==> src/rtl/mux_3_pkg.sv <==
// Shared constants for the registered 3-input selector.
// Holds the select encodings and the default data/output widths.
// Imported by mux_3. It has no ports and no logic.
package mux_3_pkg;

    localparam logic [1:0] SEL_IDLE = 2'b00;
    localparam logic [1:0] SEL_A    = 2'b01;
    localparam logic [1:0] SEL_B    = 2'b10;
    localparam logic [1:0] SEL_C    = 2'b11;

    localparam int DATA_W_DEF = 8;
    localparam int OUT_W_DEF  = 16;

endpackage

==> src/rtl/mux_3.sv <==
// Purpose: registered 3-input selector. It picks in_A, in_B or in_C and
//   zero-extends the chosen input to OUT_W bits. Select 00 clears the output.
// Latency: one clk. out is the select/data value sampled at the previous rising edge.
// Backpressure: none. A new value is accepted on every edge.
// Ports: clk, rst (sync, active-high); in_A/in_B/in_C [0:DATA_W-1] (index 0 = MSB);
//   select [1:0]; out [0:OUT_W-1] (index 0 = MSB). The upper OUT_W-DATA_W bits are zero.
module mux_3
    import mux_3_pkg::*;
#(
    parameter int DATA_W = DATA_W_DEF,
    parameter int OUT_W  = OUT_W_DEF
) (
    input  logic              clk,
    input  logic              rst,
    input  logic [0:DATA_W-1] in_A,
    input  logic [0:DATA_W-1] in_B,
    input  logic [0:DATA_W-1] in_C,
    input  logic [1:0]        select,
    output logic [0:OUT_W-1]  out
);

    // Ascending ranges put the LSB at the highest index. The input therefore lands
    // in the last DATA_W positions of the result, and numeric value is preserved.
    function automatic logic [0:OUT_W-1] zext(input logic [0:DATA_W-1] d);
        logic [0:OUT_W-1] r;
        r = '0;
        r[OUT_W-DATA_W +: DATA_W] = d;
        return r;
    endfunction

    logic [0:OUT_W-1] out_d;
    logic [0:OUT_W-1] out_q;

    always_comb begin
        out_d = '0;
        case (select)
            SEL_IDLE: out_d = '0;
            SEL_A:    out_d = zext(in_A);
            SEL_B:    out_d = zext(in_B);
            SEL_C:    out_d = zext(in_C);
            // An unknown select must show up on out rather than alias to a source.
            default:  out_d = 'x;
        endcase
    end

    always_ff @(posedge clk) begin
        if (rst) begin
            out_q <= '0;
        end else begin
            out_q <= out_d;
        end
    end

    assign out = out_q;

endmodule

==> config.mk <==
export PLATFORM = ihp-sg13g2
export DESIGN_NAME = mux_3
export DESIGN_NICKNAME = d
export VERILOG_FILES = /design/src/rtl/mux_3_pkg.sv /design/src/rtl/mux_3.sv
export SDC_FILE = /design/constraint.sdc
export NUM_CORES = 1
export LEC_CHECK = 0
export ABC_AREA = 1
export BUFFER_PORTS_ARGS = -buffer_cell sg13g2_buf_2
export CORE_AREA = 20 20 83 86
export CTS_CLUSTER_DIAMETER = 80
export DETAILED_ROUTE_END_ITERATION = 12
export DIE_AREA = 0 0 103 106
export PLACE_DENSITY = 0.57
export SLEW_MARGIN = 15
export SYNTH_ARGS = -nofsm -noshare
export SYNTH_HDL_FRONTEND = slang
export SYNTH_SLANG_ARGS = --single-unit
==> constraint.sdc <==
create_clock -name clk -period 0.8 [get_ports clk]
set_input_delay 0.08 -clock clk [delete_from_list [all_inputs] [get_ports clk]]
set_output_delay 0.08 -clock clk [all_outputs]
set_load 0.02 [all_outputs]
* Word-level counts from Yosys, hierarchy flattened
Cells that the tools add are included.
Storage, ports and cells: register bits after elaboration 16, bits of input ports 28, output and inout port bits 16
Cells by class: equal/unequal tests 3, muxes and demuxes 1, reduce and logical (&&, ||, !) cells 1
Operators with widths (number):
- case mux 16 bit (4 select lines) | 1
- equality test 2 bit, second input constant | 2
- equality test 2 x 1 -> 1 bit, second input constant | 1
- logical NOT 2 bit | 1

* Depth between registers and ports, before layout
Gate-level depths: netlist (run 1).
word-level depth 2, mapped depth 5

* Worst setup path before layout (run 1)
OpenSTA, ideal clock, no wires.
path type input port to flip-flop, from in select[1], to reg out_q, in the netlist out[11], library setup time 120 ps, arrival time 333 ps, setup slack 347 ps, stages 5, path through inv_8 -> nor2_2 -> nand2_1 -> nor2b_1 -> nor2b_1
On the way: cells in the longest elaborated chain, start to end 2, elaborated cells on any way between the ends 5, those cells by class eq/ne: 3; mux: 1; reduce/logical: 1
Ends and longest elaborated chain:
- start, declared | line mux_3.sv:18 | input logic [1:0] select,
- equality test 2 bit (tied with other cells) | line mux_3.sv:36 | case (select)
- case mux 16 bit (4 select lines) * | line mux_3.sv:36
- end signal, assigned | line mux_3.sv:50 | out_q <= out_d;
- end, declared | line mux_3.sv:32 | logic [0:OUT_W-1] out_q;
Mark *: on every way between the ends. The rest lies on a longest branch, timed or not. The select of a mux whose other input is x is not followed. A chain may end at the register's enable or synchronous reset.

* Worst setup path in the final report (run 1)
from in select[0], to reg out_q, in the netlist out[14]
Same word-level chain as after synthesis.

==> flow_metrics.env, run 1 <==
export IMPL_status="finished, final reports clean"
export IMPL_rows=16
export IMPL_numClockSinks=8
export IMPL_p_int_mw=0.7188
export IMPL_clkPwrFrac_pct=16.9
export IMPL_worstPathCellList="buf_2, buf_1, nand3_1, nand2_1, nor2b_1, nor2b_1"
export IMPL_yosysSeqAreaShare_pct=39.85
export IMPL_slowest_stage="buf_1"
export IMPL_ctsHoldBuffers=0
export IMPL_drc_errors=0
export IMPL_io_pins=44
export IMPL_largest_reg_flops=8
export IMPL_numPortBuffers=35
export IMPL_htreeDepth=1
export IMPL_wire_per_inst_um=20.23
export IMPL_ant_nets=0
export IMPL_switching_power_mw=0.1695
export IMPL_synth_compound_area_share_pct=1.476
export IMPL_synth_xor_area_share_pct=0
export IMPL_synthSimpleGateAreaFrac_pct=43.54
export IMPL_areaGrowthSynthToFinish_pct=37.64
export IMPL_final_fill_count=277
export IMPL_syn_avg_cell_area_um2=13.47
export IMPL_finalPower_mw=0.8884
export IMPL_tightest_slew_ps=134.9
export IMPL_pre_cts_ws_ps=99.01
export IMPL_path_class="in2reg"
export IMPL_clock_path_buffers=2
export IMPL_setup_violations=0
export IMPL_syn_area_um2=983.4
export IMPL_hpwl_um=2215
export IMPL_critical_path_max_fanout=8
export IMPL_clock_fmax_mhz=1849
export IMPL_relSlewSlack_pct=94.62
export IMPL_worstPathBufferInverterCount=2
export IMPL_clk_pin_slew_worst_paths_ps=40
export IMPL_power_leakage_nw=152.5
export IMPL_setup_worst_path_end_class="register"
export IMPL_seq_area_um2=391.9
export IMPL_yosysUniqueCellTypes=12
export IMPL_via_per_inst=4.328
export IMPL_cpMostUsedCell="nor2b_1"
export IMPL_die_area_um2=10920
export IMPL_post_route_period_util_pct=67.59
export IMPL_crit_required_ps=830
export IMPL_nNetsFinal=149
export IMPL_num_vias=515
export IMPL_setup_tns_final_ps=0
export IMPL_setup_ws_ps=259.2
export IMPL_cts_resized=0
export IMPL_wl_um=2407
export IMPL_p_comb_share_pct=19.2
export IMPL_diodes=0
export IMPL_ys_warn_count=1
export IMPL_grt_overflow=0
export IMPL_grt_max_degree=9
export IMPL_synth_comb_area_leader="simple AND/OR/NAND/NOR gates"
export IMPL_start_kind="input port"
export IMPL_period_minus_slack_ps=540.8
export IMPL_dieHeight_um=106
export IMPL_cts_tree="done"
export IMPL_synthMuxAreaShare_pct=0
export IMPL_p_per_area_nw_per_um2=656.4
export IMPL_ys_ff_latch=8
export IMPL_ir_drop_v=0.001063
export IMPL_grt_use_total_pct=3.169
export IMPL_switching_share_pct=19.08
export IMPL_cts_setup_buffers=0
export IMPL_tapCellCount=0
export IMPL_dr_pass1_iters=6
export IMPL_slew_violations=0
export IMPL_cap_violations=0
export IMPL_core_area_um2=3774
export IMPL_drv_fanout=0
export IMPL_cts_root_buf="buf_2"
export IMPL_grt_pass1_vias=587
export IMPL_hold_path_class="in2reg"
export IMPL_syn_inst=73
export IMPL_numCtsBuffers=3
export IMPL_rsz0062_at_grt="false"
export IMPL_seqPwrFrac_pct=64.0
export IMPL_crit_arrival_ps=570
export IMPL_grt_pass1_wl_um=3607
export IMPL_cpPeakStageDelay_ps=140
export IMPL_multiInputGateArea_um2=442.7
export IMPL_die_x_um=103
export IMPL_cpLargestDelayFamily="buffers and inverters"
export IMPL_place_gp_congestion=0.5388
export IMPL_drt_iter0_markers=9
export IMPL_antenna_found_initial=0
export IMPL_hold_viol=0
export IMPL_layout_drive_gt1_share_pct=36.13
export IMPL_start_util_pct=26.06
==> synthesized netlist by cell type, drive strengths merged <==
| master | n | area share (%) |
|---|---|---|
| nand2 | 16 | 12 |
| buf | 10 | 11 |
| dfrbpq | 8 | 40 |
| nand3 | 16 | 15 |
| tielo | 1 | 0.74 |
| inv | 2 | 3.0 |
| tiehi | 1 | 0.74 |
| a21oi | 1 | 1.5 |
| nor2b | 16 | 15 |
| nor2 | 2 | 2.2 |
==> stage by stage <==
stage | cells | hold slack [ps] | area [µm²] | util (%)
2_1_floorplan | 87 | 215.6 | 1085 | -
3_3_place_gp | 116 | 305.5 | 1326 | 35.14
3_5_place_dp | 116 | 310.2 | 1326 | 35.14
4_1_cts | 119 | 146.6 | 1354 | 35.87
5_1_grt | 119 | 154.5 | 1354 | 35.87
6_report | 119 | 145.5 | 1354 | 35.87
==> layout by cell type, fill, tap and decap left out <==
cell type	count
tielo	8
dfrbpq_1	8
tiehi	8
inv_4	1
buf_2	38
nand3_1	16
nor2_2	2
buf_1	4
nor2b_1	16
inv_8	1
a21oi_2	1
nand2_1	16
==> kinds of logic after synthesis <==
group,after synthesis
AOI/OAI and AO/OA,1
buffers and inverters,12
DFF,8
other,2
and+or+nand+nor,50
==> worst paths after layout <==
path	start	endpoint	slack (ps)	depth (start not counted)
worst min-delay path	rst	out[13]	150	3
worst max-delay path	select[0]	out[14]	260	6
==> power by group through the flow <==
stage / clock [mW] / sequential (mW) / combinational (mW)
6_report: 0.150 / 0.568 / 0.170
4_1_cts: 0.156 / 0.568 / 0.171
2_1_floorplan: 0 / 0.588 / 0.0941
5_1_grt: 0.167 / 0.569 / 0.192
3_3_place_gp: 0 / 0.575 / 0.169
3_5_place_dp: 0 / 0.575 / 0.170
==> final cells by class <==
cell class | instances | share of cell area, %
multi-input cells | 51 | 32.71
flip-flops and latches | 8 | 28.95
repair buffers | 39 | 25.60
tie cells | 16 | 8.579
inverters | 2 | 2.145
clock buffers | 3 | 2.011
==> layer usage <==
layer   part of all wire [%]  up-vias  wire, µm  track usage (%)
Metal3                    48        6      1154            5.036
Metal4                   1.2        0        28                0
Metal1                     -      306         -                -
Metal5                     0        -         0                0
Metal2                    51      203      1223            8.092
Power figures use the tool's default switching activity.
==> inputs of run 2 (changes only) <==
--- a/config.mk
+++ b/config.mk
@@ -5,7 +5,7 @@
 export SDC_FILE = /design/constraint.sdc
 export NUM_CORES = 1
 export LEC_CHECK = 0
-export ABC_AREA = 1
+export ABC_AREA = 0
 export BUFFER_PORTS_ARGS = -buffer_cell sg13g2_buf_2
 export CORE_AREA = 20 20 83 86
 export CTS_CLUSTER_DIAMETER = 80
==> run 2 against run 1 <==
Synthesized cell count fell by 15%. Largest cell class unchanged. Highest routed layer unchanged. Via count fell by 12%. Hold slack got worse by 4.6 ps. Final area fell by 3.5%. Clock power rose by 7%. Die area did not move. Non-clock buffer count rose by 1. Routed wire length rose by 5.1%. Power rose by 2.2%. Final cell count fell by 10%. First-iteration DRC count rose to 2.6 times the previous value. Critical path depth fell by 1.
==> flow_metrics.env, run 2 <==
export IMPL_rows=16
export IMPL_slew_violations=0
export IMPL_power_leakage_nw=155.3
export IMPL_nNetsFinal=137
export IMPL_crit_required_ps=830
export IMPL_cts_resized=0
export IMPL_wire_per_inst_um=23.64
export IMPL_hold_ws_ps=141.0
export IMPL_clk_pin_slew_worst_paths_ps=50
export IMPL_antenna_found_initial=0
export IMPL_place_gp_congestion=0.5293
export IMPL_synth_top_area_share_pct=40.07
export IMPL_synthFlopType="dfrbpq_1"
export IMPL_setup_ws_ps=278.5
export IMPL_grt_pass1_vias=490
export IMPL_layout_drive_gt1_share_pct=45.79
export IMPL_pre_cts_ws_ps=119.8
export IMPL_num_vias=452
export IMPL_ant_nets=0
export IMPL_clock_path_buffers=2
export IMPL_numPortBuffers=35
export IMPL_relSlewSlack_pct=95.89
export IMPL_final_cell_mix="buf_2, a21oi_1"
export IMPL_wl_um=2530
export IMPL_numCtsBuffers=3
export IMPL_synth_area_leaders="dfrbpq_1, a21oi_1, a21oi_2, nor2b_1, or2_1"
export IMPL_switching_power_mw=0.1842
export IMPL_status="finished, final reports clean"
export IMPL_hpwl_um=2230
export IMPL_synthSimpleGateAreaFrac_pct=14.84
export IMPL_post_route_period_util_pct=65.18
export IMPL_switching_share_pct=20.28
export IMPL_drc_errors=0
export IMPL_synth_compound_area_share_pct=26.72
export IMPL_p_comb_share_pct=19.5
export IMPL_grt_overflow=0
export IMPL_io_pins=44
export IMPL_hold_viol=0
export IMPL_synthMuxAreaShare_pct=0
export IMPL_drt_iter0_markers=23
export IMPL_crit_arrival_ps=550
export IMPL_dr_pass1_iters=2
export IMPL_finalNonFillerCells=107
export IMPL_synth_largest_area_cell="dfrbpq_1"
export IMPL_dieHeight_um=106
export IMPL_start_kind="input port"
export IMPL_rsz0062_at_grt="false"
export IMPL_cts_setup_buffers=0
export IMPL_setup_violations=0
export IMPL_ctsHoldBuffers=0
export IMPL_syn_avg_cell_area_um2=15.77
export IMPL_setup_tns_final_ps=0
export IMPL_highest_layer="Metal4"
export IMPL_wl_metal3_um=1122
export IMPL_die_area_um2=10920
export IMPL_place_inst=104
export IMPL_routed_wl_metal4_um=10
export IMPL_final_common_cell="buf_2"
export IMPL_synth_xor_area_share_pct=0
export IMPL_grt_use_total_pct=3.333
export IMPL_clock_fmax_mhz=1918
export IMPL_syn_area_um2=978.0
export IMPL_drv_fanout=0
export IMPL_cts_root_buf="buf_2"
export IMPL_critical_path_max_fanout=8
export IMPL_grt_max_degree=9
export IMPL_holdPathStages=3
export IMPL_setup_worst_path_end_class="register"
export IMPL_largest_reg_flops=8
export IMPL_cts_tree="done"
export IMPL_placed_cell_area_um2=1279
export IMPL_design_area_um2=1306
export IMPL_ys_ff_latch=8
export IMPL_synth_comb_area_leader="compound AO/OA/AOI/OAI gates"
export IMPL_syn_inst=62
export IMPL_start_util_pct=25.91
export IMPL_htreeDepth=1
export IMPL_period_minus_slack_ps=521.5
export IMPL_seqPwrFrac_pct=62.9
export IMPL_yosysUniqueCellTypes=11
export IMPL_via_per_inst=4.224
export IMPL_diodes=0
export IMPL_hold_path_class="in2reg"
export IMPL_ir_drop_v=0.002082
export IMPL_yosysSeqAreaShare_pct=40.07
export IMPL_tightest_slew_ps=103.0
export IMPL_numClockSinks=8
export IMPL_p_int_mw=0.7238
export IMPL_tapCellCount=0
export IMPL_grt_pass1_wl_um=3672
export IMPL_clkPwrFrac_pct=17.7
export IMPL_p_per_area_nw_per_um2=695.2
export IMPL_cap_violations=0
export IMPL_path_class="in2reg"
export IMPL_core_area_um2=3774
export IMPL_die_x_um=103
export IMPL_wirelength_metal2_um=1397
export IMPL_areaGrowthSynthToFinish_pct=33.58
export IMPL_ys_warn_count=1
export IMPL_yosysMostFrequentCell="a21oi_1"
-- run 2: cell count changes after synthesis, sizes merged --
| cell | before | now |
|---|---|---|
| nor2b | 16 | 8 |
| or2 | 0 | 8 |
| a21oi | 1 | 24 |
| inv | 2 | 0 |
| nand3 | 16 | 0 |
| nor2 | 2 | 0 |
| nand2 | 16 | 0 |
| buf | 10 | 12 |
-- run 2: cells by family after synthesis --
group | Yosys count
flip-flops | 8
buffers and inverters | 12
other | 2
AND/OR/NAND/NOR | 16
AO/OA/AOI/OAI | 24
-- run 2: final cells by class --
cell class	count	area, µm²
Multi-Input combinational cell	40	406.4
Sequential cell	8	391.9
Timing Repair Buffer	40	364.7
Clock buffer	3	27.22
Fill cell	274	2468
Tie cell	16	116.1
-- run 2: power groups by stage --
stage / clock (mW) / combinational, mW / sequential, mW
2_1_floorplan: 0 / 0.105 / 0.594
3_3_place_gp: 0 / 0.175 / 0.578
3_5_place_dp: 0 / 0.177 / 0.578
4_1_cts: 0.165 / 0.177 / 0.571
5_1_grt: 0.183 / 0.196 / 0.572
6_report: 0.160 / 0.177 / 0.571
-- run 2: metal layers --
metal	global-route usage, %	vias to the layer above
Metal5	0	-
Metal4	0	0
Metal1	-	278
Metal3	5.036	2
Metal2	8.874	172
-- run 2: stage by stage --
step                util (%)  power, mW
floorplan                  -     0.6992
global placement       33.89     0.7531
detailed placement     33.89     0.7553
CTS                    34.62     0.9132
global route           34.62     0.9501
finish                 34.62     0.9081
-- run 2: worst max-delay path, cell delays in order --
cell     delay, ps
buf_2          100
buf_2          140
a21oi_2         70
or2_1          110
a21oi_2         50
-- run 2: final timing paths --
kind	from	to
setup / recovery	select[0]	out[14]
hold / removal	in_C[1]	out[9]
